`src/rtl/rr_arbiter_4.sv`:
```
// Four-requester round-robin arbiter with a bounded hold time per owner.
// Grants are registered; every release returns through one IDLE cycle.
module rr_arbiter_4 #(
  parameter int unsigned MAX_HOLD = 16
) (
  input  logic       clk,
  input  logic       rst_n,
  input  logic [3:0] req,
  output logic [3:0] gnt,
  output logic [1:0] gnt_id,
  output logic       busy,
  output logic       timeout,
  output logic       dbg_state
);

  typedef enum logic {
    S_IDLE  = 1'b0,
    S_GRANT = 1'b1
  } state_t;

  state_t     r_state;
  logic [1:0] r_ptr;
  logic [1:0] r_gnt_id;
  logic [3:0] r_gnt;
  logic [7:0] r_cnt;
  logic       r_timeout;

  logic       w_any;
  logic [1:0] w_win;
  logic [1:0] w_idx;
  logic       w_owner_req;
  logic       w_hold_max;

  function automatic logic [3:0] decode_id(input logic [1:0] id);
    decode_id = 4'b0001 << id;
  endfunction

  // Scan offsets from highest to lowest so the nearest requester above ptr wins.
  always_comb begin
    w_any = |req;
    w_win = r_ptr;
    w_idx = r_ptr;
    for (int k = 3; k >= 0; k--) begin
      w_idx = r_ptr + 2'(k);
      if (req[w_idx]) w_win = w_idx;
    end
  end

  assign w_owner_req = req[r_gnt_id];
  assign w_hold_max  = (r_cnt == 8'(MAX_HOLD));

  always_ff @(posedge clk or negedge rst_n) begin
    if (!rst_n) begin
      r_state   <= S_IDLE;
      r_ptr     <= 2'd0;
      r_gnt_id  <= 2'd0;
      r_gnt     <= 4'b0000;
      r_cnt     <= 8'd0;
      r_timeout <= 1'b0;
    end else begin
      r_timeout <= 1'b0;
      case (r_state)
        S_IDLE: begin
          if (w_any) begin
            r_state  <= S_GRANT;
            r_gnt_id <= w_win;
            r_gnt    <= decode_id(w_win);
            r_cnt    <= 8'd1;
          end
        end
        S_GRANT: begin
          // Counter stops at MAX_HOLD, so it can never wrap within 1..255.
          if (!w_owner_req || w_hold_max) begin
            r_state   <= S_IDLE;
            r_gnt     <= 4'b0000;
            r_ptr     <= r_gnt_id + 2'd1;
            r_cnt     <= 8'd0;
            r_timeout <= w_owner_req;
          end else begin
            r_cnt <= r_cnt + 8'd1;
          end
        end
      endcase
    end
  end

  assign gnt       = r_gnt;
  assign gnt_id    = r_gnt_id;
  assign busy      = (r_state == S_GRANT);
  assign timeout   = r_timeout;
  assign dbg_state = r_state;

endmodule

```
`config.mk`:
```
export PLATFORM = ihp-sg13g2
export DESIGN_NAME = rr_arbiter_4
export DESIGN_NICKNAME = d
export VERILOG_FILES = /design/src/rtl/rr_arbiter_4.sv
export SDC_FILE = /design/constraint.sdc
export NUM_CORES = 1
export LEC_CHECK = 0
export BUFFER_PORTS_ARGS = -buffer_cell sg13g2_buf_4
export CAP_MARGIN = 30
export CORE_MARGIN = 17
export CORE_UTILIZATION = 43
export DETAILED_ROUTE_END_ITERATION = 6
export PLACE_DENSITY = 0.74
export SLEW_MARGIN = 0
export SYNTH_ARGS = -nofsm -noshare
export SYNTH_HDL_FRONTEND = slang
export SYNTH_SLANG_ARGS = --single-unit
```
`constraint.sdc`:
```
create_clock -name clk -period 1.6 [get_ports clk]
set_input_delay 0.24 -clock clk [delete_from_list [all_inputs] [get_ports clk]]
set_output_delay 0.24 -clock clk [all_outputs]
set_load 0.01 [all_outputs]
```
=== Word level (Yosys, flattened, before mapping) ===
Index checks and enable logic that the tools add are counted.
W data, S select, Z words.

* Reduce and logical (&&, ||, !) cells: 6
* Shifts and indexed selects: 1
* Bitwise logic cells: 1
* Eq/ne operators: 3
* Add/subtract/negate cells: 5
* Mux-type cells: 25
* Magnitude comparators: 5

{| class="wikitable"
|+ Operators by type and width
! kind !! count
|-
| $mux W8 || 2
|-
| $pmux W8 S2 || 1
|-
| $lt A2 B3 Y1 const B || 5
|-
| $bmux W1 S2 || 5
|-
| $mux W1 || 9
|-
| $add A8 B1 Y8 const B || 1
|-
| $eq A8 B5 Y1 const B || 1
|-
| $mux W2 || 4
|-
| $mux W4 || 2
|-
| $pmux W4 S2 || 1
|-
| $reduce_and A2 Y1 || 3
|-
| $add A2 B1 Y2 const B || 2
|-
| $add A2 B2 Y2 const B || 2
|-
| $reduce_or A4 Y1 || 1
|-
| $shl A1 B2 Y4 const A || 1
|-
| $ne A2 B1 Y1 const B || 1
|-
| $ne A2 B2 Y1 const B || 1
|-
| $pmux W1 S2 || 1
|-
| $logic_not A1 Y1 || 1
|-
| $logic_or A1 B1 Y1 || 1
|-
| $not A1 Y1 || 1
|}

* Word-level logic and storage cells: 52
* Input bits: 6
* Output and inout port bits: 9
* Bits in registers: 18

=== Depth between registers and ports, before layout ===
Gate-level depths: netlist (run 1).

* Depth in word-level cells: 10
* Depth in mapped cells: 6
* Depth with buffers taken out: 5

=== Least setup slack after synthesis (run 1) ===
OpenSTA, ideal clock, no wires.

* Path type: register to register
* Start point: register r_cnt[0]
* End point: register r_cnt[7]
* Cell stages (with the launch flop): 7
* Required time: 1481 ps
* Arrival: 958 ps
* Path slack: 523 ps
* Library setup time: 119 ps
* Clock period less this slack: 1077 ps
* Buffers on the path: 1
* Cell sequence: dfrbpq_1 nor4_2 nand4_1 and3_2 buf_8 a21o_1 a21o_1

* Word-level cells in the longest chain between the ends: 4
* Elaborated cells on any way between the ends: 5

{| class="wikitable"
|+ Ends and longest elaborated chain
! what !! RTL line !! text
|-
| start: declaration || 25 || <nowiki>logic [7:0] r_cnt;</nowiki>
|-
| start signal: assignment || 80 || <nowiki>r_cnt <= r_cnt + 8'd1;</nowiki>
|-
| parallel branches: the longest is 2 deep, another holds $add A8 B1 Y8 || n/a ||
|-
| $mux W8 * || 73 || <nowiki>if (!w_owner_req || w_hold_max) begin</nowiki>
|-
| $pmux W8 S2 * || 62 || <nowiki>case (r_state)</nowiki>
|}

Mark *: on every way between the ends.
A chain may end at the register's enable or synchronous reset.

=== Worst setup path in the final report (run 1) ===
* Start point: register r_cnt[0]
* End point: register r_cnt[6]

The elaborated chain is that of the path after synthesis.

==> results of run 1 <==
==> registers in the layout, indices dropped and copies added (netlist names) <==
name / count
timeout: 1
gnt: 4
r_cnt: 8
busy: 1
r_ptr: 2
gnt_id: 2
==> cells in the final DEF, fill, tap and decap left out <==
cell type | netlist | routed
buf_4 | 0 | 14
nor4_2 | 1 | 1
nor2_1 | 8 | 8
nand3_1 | 4 | 4
nand2_1 | 4 | 4
and2_1 | 2 | 2
nand4_1 | 3 | 3
dfrbpq_1 | 18 | 18
mux2_1 | 1 | 1
inv_1 | 12 | 14
a21oi_1 | 7 | 7
nor3_2 | 1 | 1
nor4_1 | 1 | 1
buf_2 | 1 | 5
mux4_1 | 1 | 1
o21ai_1 | 19 | 19
nand3b_1 | 1 | 1
and3_2 | 1 | 1
xnor2_1 | 1 | 1
a21o_1 | 6 | 6
buf_1 | 1 | 4
nor3_1 | 4 | 4
a221oi_1 | 2 | 2
or4_1 | 1 | 1
nand2b_1 | 4 | 4
and3_1 | 1 | 1
==> cells by family after synthesis <==
family | synth area share
compound gates | 0.1952
xor+xnor | 0.008307
buf+inv | 0.06023
flops | 0.5047
mux | 0.03219
simple gates | 0.1994
==> per-layer routing <==
metal   global-route usage  part of all wire  vias up
Metal1                   -                 -      432
Metal2              0.1320              0.53      386
Metal3             0.07618              0.44       24
Metal4                   0             0.029        0
Metal5                   0                 0        -
==> metrics by stage <==
stage	setup WS [ps]	area [µm²]	power, µW	util
finish	339.1	1996	1568	0.5208
global route	218.9	1996	1669	0.5208
CTS	340.1	1996	1582	0.5208
detailed placement	336.6	1940	1420	0.5062
global placement	355.4	1940	1408	0.5062
floorplan	522.9	1747	1230	-
==> report_power, final <==
part / internal (µW) / switching [µW]
Combinational: 256 / 231
Clock: 65.8 / 97.9
Sequential: 812 / 105
==> layout make-up <==
class / instances / area [µm²] / share of cell area
inverters: 12 / 65.32 / 0.03273
multi-input cells: 73 / 760.2 / 0.3809
clock buffers: 5 / 45.36 / 0.02273
clock inverters: 2 / 10.89 / 0.005455
repair buffers: 18 / 232.2 / 0.1164
flip-flops and latches: 18 / 881.8 / 0.4418
==> worst paths after layout <==
| path | startpoint | endpoint | slack, ps | cells after the start |
|---|---|---|---|---|
| min | rst_n | busy$_DFF_PN0_ | 260 | 1 |
| max reg2reg | r_cnt[0]$_DFFE_PN0P_ | r_cnt[6]$_DFFE_PN0P_ | 340 | 6 |
| max in group asynchronous | rst_n | gnt_id[0]$_DFFE_PN0P_ | 1090 | 2 |
| min in group clk | gnt[3]$_DFFE_PN0P_ | gnt[3]$_DFFE_PN0P_ | 310 | 2 |
| min reg2reg | gnt[3]$_DFFE_PN0P_ | gnt[3]$_DFFE_PN0P_ | 310 | 2 |
| max | r_cnt[0]$_DFFE_PN0P_ | r_cnt[6]$_DFFE_PN0P_ | 340 | 6 |
==> reports/metrics.yaml, run 1 <==
setup_path:
  arrival_ps: 1340
  worst-path-max-fanout: 8
  cpPeakStageDelay_ps: 250
  worstSetupPathType: "flip-flop to flip-flop"
  critPathBufInv: 1
  cp-end-kind: "flip-flop"
  start_kind: "flip-flop"
  cp_cell_sequence: "nor4_2, nand4_1, and3_2, buf_1, a21o_1, a21o_1"
  critPathTopFamily: "simple AND/OR/NAND/NOR gates"
  critPathRequiredTime_ps: 1680
  crit_top_cell: "a21o_1"
  crit_slowest_cell: "dfrbpq_1"
floorplanning:
  die_y_um: 97.75
  row_count: 16
  die-width_um: 97.75
  core_um2: 3832
  tap_cells: 0
  pin_count: 15
  start_util: 0.4560
  design.die.area_um2: 9554
drt:
  drtIter0Drc: 106
  dr.pass1.iters: 5
  wl_metal3_mm: 1.292
  antenna_left: 0
  wl_metal2_mm: 1.568
  wirelength_mm: 2.945
  wl_metal4_um: 84
  routed_via_density: 6.578
  num_vias: 842
  drcViolationCount: 0
  wl_per_cell_um: 23.01
placement:
  place_congestion: 0.5118
  port_buffers: 14
  dp_hpwl_mm: 2.289
  dp_cells: 121
hold_path:
  hp-class: "input port to async pin"
final_layout:
  num_antenna_cells: 0
  nFillCells: 229
  nets: 134
  syn_to_final_growth_pct: 14.23
  fin_cells: 128
  drive_above_1_share: 0.1719
flow_run:
  max-cap-violations: 0
synthesis:
  synth_top_area_share: 0.5047
  yosysMostFrequentCell: "o21ai_1"
  ys_warn_count: 1
  synth_area_leaders: "dfrbpq_1 (50%), o21ai_1 (9.9%), a21o_1 (4.4%), inv_1 (3.7%), a21oi_1 (3.6%)"
  synth_top_area_cell: "dfrbpq_1"
  synth.distinct_cells: 26
  synth_nets: 112
  ys_ff_latch: 18
  synth_common_cells: "o21ai_1 (19), dfrbpq_1 (18), inv_1 (12), nor2_1 (8), a21oi_1 (7)"
  synth_seq_area_share: 0.5047
  syn-cell-area_um2: 1747
  synth_cells: 106
  synth_area_per_cell_um2: 16.48
  ys.flop_type: "dfrbpq_1"
clock_tree:
  clockRootBuffer: "buf_2"
  cts_resized: 0
  numCtsBuffers: 5
  cts-htree-levels: 2
  clock-sinks: 18
  clkTransAtPathRegs_ps: 60
  worstSkewPairLatency_ps: 190
  post-cts-setup-buffer-count: 0
  clock_path_buffers: 2
  hold_buffers: 0
  cts_tree: "done"
timing:
  relSlewSlack: 0.8646
  fin_crit_sh: 0.7881
  finalCriticalPeriod_ps: 1261
  rsz0062_at_grt: "no"
  worst_pin_slew_ps: 339.4
  finalSetupTns_ps: 0
  drv_slew: 0
  drv_fanout: 0
  skew_ps: 5.158
  holdWs_ps: 256.3
  hold_viol: 0
  fmax_mhz: 793.1
  setup_viol: 0
outcome:
  status: "finished clean"
grt:
  grt_pass1_vias: 864
  grt_pass1_wl_mm: 5.112
  overflow: 0
  antenna_found_initial: 0
  groute.usage.overall: 0.05027
  grt_max_degree: 9
power_and_ir_drop:
  power.density_nw_per_um2: 785.7
  max-vdd-ir-drop_mv: 3.093
  p_leak_uw: 0.1236
Power figures use the tool's default switching activity.
==> run 2, diff against run 1 <==
ABC_AREA = 1   (was default)
PLACE_DENSITY = 0.75   (was 0.74)
clock period = 1 ns   (was 1.6 ns; I/O delays follow)
==> reports/metrics.yaml, run 2 <==
outcome:
  status: "finished with violations"
  violations: "setup timing"
floorplanning:
  start_util: 0.4635  # +0.007580
  core_um2: 4380  # +14%
  row_count: 17  # +1
  pin_count: 15  # unchanged
  tap_cells: 0  # unchanged
  design.die.area_um2: 10550  # +10%
  die-width_um: 102.7  # +5.1%
  die_y_um: 102.7  # +5.1%
grt:
  grt_pass1_wl_mm: 6.300  # +23%
  grt_pass1_vias: 1081  # +25%
  grt_max_degree: 9  # unchanged
  antenna_found_initial: 0  # unchanged
  groute.usage.overall: 0.05412  # +0.003852
  overflow: 0  # unchanged
timing:
  rsz0062_at_grt: "yes"
  finalCriticalPeriod_ps: 1177  # -84.06 ps
  worst_pin_slew_ps: 172.7  # -166.8 ps
  fmax_mhz: 849.7  # +7.1%
  drv_fanout: 0  # unchanged
  fin_crit_sh: 1.177  # +0.3888
  drv_slew: 0  # unchanged
  skew_ps: 15.77  # +10.61 ps
  fin_ws_ps: -176.9  # -515.9 ps
  hold_viol: 0  # unchanged
  setup_viol: 8  # +8
  relSlewSlack: 0.9311  # +0.06651
final_layout:
  nFillCells: 239  # +4.4%
  nets: 201  # +50%
  num_antenna_cells: 0  # unchanged
  final_cell_mix: "nand2_1 (30), buf_1 (28), nand2_2 (15)"
  fin_cells: 196  # +53%
  largest_register: "r_cnt"
  final_common_cell: "nand2_1"
  drive_above_1_share: 0.3265  # +0.1547
  largest_reg_flops: 8  # unchanged
  syn_to_final_growth_pct: 26.18
hold_path:
  hp-class: "input port to async pin"
setup_path:
  crit_top_cell: "nand2_2"
  start_kind: "flip-flop"
  cpPeakStageDelay_ps: 210  # -40 ps
  crit_slowest_cell: "dfrbpq_1"
  r2r_end: "gnt_id[0]$_DFFE_PN0P_"
  regToRegSetupSlack_ps: -180  # -520 ps
  cp_cell_sequence: "buf_8, xnor2_1, buf_1, and2_1, nor2_2, nand2_2, nand2_2, nand2_2, nand2_2, o21ai_1"
  arrival_ps: 1230  # -110 ps
  critPathRequiredTime_ps: 1060  # -620 ps
  worstSetupPathType: "flip-flop to flip-flop"
  crit-reg2reg-launch: "r_ptr[0]$_DFFE_PN0P_"
  reg2reg_depth: 10  # +4
  cp-end-kind: "flip-flop"
  worst-path-max-fanout: 7  # -1
clock_tree:
  numCtsBuffers: 5  # unchanged
  clkTransAtPathRegs_ps: 70  # about the same
  cts_tree: "done"
  clockRootBuffer: "buf_2"
  cts-htree-levels: 2  # unchanged
  clock_path_buffers: 2  # unchanged
  clock-sinks: 18  # unchanged
  worstSkewPairLatency_ps: 200  # about the same
synthesis:
  synth_nets: 152  # +36%
  synth_seq_area_share: 0.4343  # -0.07036
  synth_top_area_cell: "dfrbpq_1"
  ys_ff_latch: 18  # unchanged
  synth_area_per_cell_um2: 13.91  # -16%
  synth_cells: 146  # +38%
  synth_top_area_share: 0.4343  # -0.07036
  syn-cell-area_um2: 2030  # +16%
  synth_area_leaders: "dfrbpq_1 (43%), nand2_1 (13%), nor2_1 (5.7%), nand2_2 (4.8%), nand3_1 (4.0%)"
  synth.distinct_cells: 27  # +3.8%
  ys_warn_count: 1  # unchanged
  synth_common_cells: "nand2_1 (36), dfrbpq_1 (18), nor2_1 (16), inv_1 (13)"
  ys.flop_type: "dfrbpq_1"
  yosysMostFrequentCell: "nand2_1"
power_and_ir_drop:
  p_int_uw: 2133  # +88%
  seqPwrFrac: 0.412  # -0.173
  power.density_nw_per_um2: 1319  # +68%
  p_leak_uw: 0.1297  # +4.9%
  max-vdd-ir-drop_mv: 24.76  # +700%
  clkPwrFrac: 0.082  # -0.022
  p_comb_frac: 0.506  # +0.195
  swShare: 0.3686  # +0.09174
  switching_power_uw: 1245  # +190%
drt:
  antenna_left: 0  # unchanged
  wl_per_cell_um: 18.66  # -19%
  wl_metal3_mm: 1.551  # +20%
  drcViolationCount: 0  # unchanged
  wirelength_mm: 3.658  # +24%
  dr.pass1.iters: 4  # -1
  num_vias: 1129  # +34%
  wl_metal4_um: 150  # +79%
  drtIter0Drc: 108  # +1.9%
  routed_via_density: 5.760  # -12%
  wl_metal2_mm: 1.955  # +25%
placement:
  dp_hpwl_mm: 2.762  # +21%
  place_congestion: 0.4775  # -6.7%
  place_ws_ps: -66.66  # -403.3 ps
  dp_cells: 180  # +49%
  port_buffers: 14  # unchanged
flow_run:
  max-cap-violations: 0  # unchanged
[run 2: changes by cell type in the layout (fill, tap and decap cells not counted), sizes merged, moves of 3 or more]
cell   before  now
a21o        6    1
buf        23   51
nor3        5    8
nand2       4   45
nor2        8   20
inv        14   17
o21ai      19    5
nand3       4    9
[run 2: critical path, delay by kind of cell, from the launching register on]
family / cells / cell delay, ps
AOI/OAI and AO/OA: 1 / 110
buffers and inverters: 2 / 210
DFF: 1 / 210
xor gates and xnor gates: 1 / 140
and+or+nand+nor: 6 / 380
[run 2: worst max path at each step]
stage / cells past startpoint / end / slack (ps) / startpoint
detailed placement: 10 / gnt[1]$_DFFE_PN0P_ / -70 / r_ptr[1]$_DFFE_PN0P_
finish: 10 / gnt_id[0]$_DFFE_PN0P_ / -180 / r_ptr[0]$_DFFE_PN0P_
global route: 10 / gnt_id[0]$_DFFE_PN0P_ / -290 / r_ptr[0]$_DFFE_PN0P_
CTS: 12 / gnt[1]$_DFFE_PN0P_ / -80 / r_ptr[0]$_DFFE_PN0P_
floorplan: 12 / gnt[1]$_DFFE_PN0P_ / 30 / r_ptr[0]$_DFFE_PN0P_
global placement: 12 / gnt[1]$_DFFE_PN0P_ / -30 / r_ptr[0]$_DFFE_PN0P_
[run 2: per-layer routing]
metal,vias to the layer above,track usage,part of all wire
Metal1,579,-,-
Metal2,522,0.1465,0.53
Metal3,28,0.07913,0.42
Metal4,0,0,0.041
Metal5,-,0,0
[run 2: power by group through the flow]
stage	Sequential, µW	Clock [µW]	Combinational (µW)
after global placement	1380	0	1480
after CTS	1380	283	1580
after detailed placement	1390	0	1510
after floorplan	1390	0	1060
after global routing	1410	319	1930
final	1390	276	1710
[run 2: metrics by stage]
| step | hold slack (ps) | total power [µW] | cell area (µm²) | util | TNS (ps) |
|---|---|---|---|---|---|
| 4_1_cts | 148.7 | 3242 | 2448 | 0.5588 | -408.9 |
| 3_5_place_dp | 293.9 | 2903 | 2344 | 0.5352 | -303.9 |
| 3_3_place_gp | 289.3 | 2865 | 2344 | 0.5352 | -59.59 |
| 6_report | 154.5 | 3378 | 2562 | 0.5849 | -912.4 |
| 2_1_floorplan | 247.0 | 2458 | 2032 | - | 0 |
| 5_1_grt | 126.6 | 3658 | 2562 | 0.5849 | -2230 |
[run 2: layout make-up]
cell class	count	area, µm²	area share
Clock inverter	2	10.89	0.004249
Sequential cell	18	889.1	0.3470
Inverter	15	103.4	0.04037
Timing Repair Buffer	45	450.0	0.1756
Clock buffer	6	52.62	0.02054
Multi-Input combinational cell	110	1056	0.4122
[run 2: what timing repair did]
action,CTS,global route
setup buffers,0,8
endpoints found under the setup margin,7,14
hold buffers,0,0
pin swaps,4,5
endpoints found under the hold margin,0,0
gates resized for setup,9,15
gates cloned,0,0
[run 2: cells by family (layout without fill, tap and decap cells)]
family | after synthesis | in the layout | synth area share
AND/OR/NAND/NOR | 91 | 91 | 0.3789
buffers and inverters | 18 | 68 | 0.08668
XOR/XNOR | 3 | 3 | 0.02145
flip-flops | 18 | 18 | 0.4343
AO/OA/AOI/OAI | 16 | 16 | 0.07864
==> run 3, diff against run 2 <==
SKIP_LAST_GASP = 1   (was default)
==> reports/metrics.yaml, run 3 (synthesized netlist as in run 2, its figures left out) <==
power_and_ir_drop:
  switching_power_uw: 1243  # -0.14%
  p_int_uw: 2133  # about the same
  max-vdd-ir-drop_mv: 24.76  # about the same
  p_comb_frac: 0.506  # about the same
  clkPwrFrac: 0.082  # about the same
  power.density_nw_per_um2: 1322  # +0.23%
  p_leak_uw: 0.1300  # +0.25%
  seqPwrFrac: 0.412  # about the same
  swShare: 0.3683  # about the same
  total_power_uw: 3376  # about the same
drt:
  wl_metal3_mm: 1.555  # +0.26%
  wl_metal2_mm: 1.951  # -0.20%
  drcViolationCount: 0  # unchanged
  drtIter0Drc: 127  # +18%
  antenna_left: 0  # unchanged
  wl_per_cell_um: 18.64  # -0.11%
  num_vias: 1130  # +0.089%
  wl_metal4_um: 147  # -2.0%
  wirelength_mm: 3.654  # -0.11%
  dr.pass1.iters: 4  # unchanged
  routed_via_density: 5.765  # about the same
timing:
  fin_crit_sh: 1.177  # about the same
  drv_slew: 0  # unchanged
  hold_viol: 0  # unchanged
  setup_viol: 8  # unchanged
  fmax_mhz: 849.4  # about the same
  worst_pin_slew_ps: 173.8  # +1.154 ps
  drv_fanout: 0  # unchanged
  skew_ps: 16.32  # +0.5523 ps
  relSlewSlack: 0.9307  # about the same
  rsz0062_at_grt: "yes"
  finalCriticalPeriod_ps: 1177  # +0.4540 ps
  fin_ws_ps: -177.3  # -0.4540 ps
clock_tree:
  numCtsBuffers: 5  # unchanged
  worstSkewPairLatency_ps: 200  # about the same
  clock-sinks: 18  # unchanged
  cts-htree-levels: 2  # unchanged
  cts_tree: "done"
  clkTransAtPathRegs_ps: 70  # about the same
  clockRootBuffer: "buf_2"
  hold_buffers: 0  # unchanged
  clock_path_buffers: 2  # unchanged
placement:
  port_buffers: 14  # unchanged
  dp_hpwl_mm: 2.762  # unchanged
  place_area_um2: 2344  # unchanged
  place_congestion: 0.4775  # unchanged
floorplanning:
  tap_cells: 0  # unchanged
  design.die.area_um2: 10550  # unchanged
  core_um2: 4380  # unchanged
  pin_count: 15  # unchanged
  row_count: 17  # unchanged
  die_y_um: 102.7  # unchanged
  start_util: 0.4635  # unchanged
  die-width_um: 102.7  # unchanged
final_layout:
  largest_register: "r_cnt"
  final_core_util: 0.5833  # -0.001657
  final_common_cell: "nand2_1"
  num_antenna_cells: 0  # unchanged
  nets: 201  # unchanged
  syn_to_final_growth_pct: 25.83
  drive_above_1_share: 0.3214  # -0.005102
  final_cell_area_um2: 2555  # -0.28%
  final_cell_mix: "nand2_1 (30), buf_1 (28), nand2_2 (15)"
  largest_reg_flops: 8  # unchanged
grt:
  antenna_found_initial: 0  # unchanged
  grt_pass1_vias: 1081  # unchanged
  grt_max_degree: 9  # unchanged
  overflow: 0  # unchanged
  grt_pass1_wl_mm: 6.300  # unchanged
  groute.usage.overall: 0.05412  # unchanged
setup_path:
  critPathBufInv: 2  # unchanged
  cp_cell_sequence: "buf_8, xnor2_1, buf_1, and2_1, nor2_2, nand2_2, nand2_2, nand2_2, nand2_2, o21ai_1"
  crit_top_cell: "nand2_2"
  start_kind: "flip-flop"
  cpPeakStageDelay_ps: 210  # about the same
  worstSetupPathType: "flip-flop to flip-flop"
  critPathTopFamily: "simple AND/OR/NAND/NOR gates"
  worst-path-max-fanout: 7  # unchanged
  critPathRequiredTime_ps: 1050  # about the same
  cp-end-kind: "flip-flop"
  crit_slowest_cell: "dfrbpq_1"
  regToRegSetupSlack_ps: -180  # about the same
  arrival_ps: 1230  # about the same
outcome:
  status: "finished with violations"
  violations: "setup timing"
hold_path:
  hp-class: "input port to async pin"
flow_run:
  max-cap-violations: 0  # unchanged
## run 3: power groups by stage
stage / clock network, µW / logic (µW) / registers [µW]
after global routing: 319 / 1920 / 1410
after floorplan: 0 / 1060 / 1390
after global placement: 0 / 1480 / 1380
after CTS: 283 / 1580 / 1380
after detailed placement: 0 / 1510 / 1390
final: 276 / 1710 / 1390
## run 3: worst reg2reg max path: stages (launching register included)
cell and delay [ps]:
dfrbpq_1 210, buf_8 90, xnor2_1 140, buf_1 120, and2_1 110, nor2_2 40, nand2_2 50, nand2_2 60
nand2_2 40, nand2_2 80, o21ai_1 110
## run 3: worst paths after layout
check,from,endpoint,cells after the start
min,rst_n,r_cnt[7]$_DFFE_PN0P_,1
min reg2reg,gnt[0]$_DFFE_PN0P_,gnt[0]$_DFFE_PN0P_,2
max in group asynchronous,rst_n,gnt[1]$_DFFE_PN0P_,2
min in group clk,gnt[0]$_DFFE_PN0P_,gnt[0]$_DFFE_PN0P_,2
max,r_ptr[0]$_DFFE_PN0P_,gnt_id[0]$_DFFE_PN0P_,10
max reg2reg,r_ptr[0]$_DFFE_PN0P_,gnt_id[0]$_DFFE_PN0P_,10
## run 3: cell type report
cell class	instances	area, µm²
flip-flops and latches	18	889.1
repair buffers	45	450.0
clock inverters	2	10.89
clock buffers	6	52.62
multi-input cells	110	1049
fillers	240	1825
inverters	15	103.4
## run 3: what timing repair did
action                                  in CTS  in global routing
gates resized for setup                      9                 14
setup buffers                                0                  8
endpoints found under the setup margin       7                 14
pin swaps                                    4                  5
endpoints found under the hold margin        0                  0
## run 3: through the flow
stage,hold WS (ps),cells,setup slack (ps),TNS [ps]
3_3_place_gp,289.3,180,-27.91,-59.59
6_report,155.9,196,-177.3,-920.3
2_1_floorplan,247.0,146,25.20,0
3_5_place_dp,293.9,180,-66.66,-303.9
4_1_cts,148.7,188,-84.14,-408.9
5_1_grt,126.6,196,-294.8,-2235
## run 3: per-layer routing
layer   up-vias  track usage  share of wire
Metal1      579            -              -
Metal2      522       0.1465           0.53
Metal3       29      0.07913           0.43
Metal5        -            0              0
Metal4        0            0          0.040
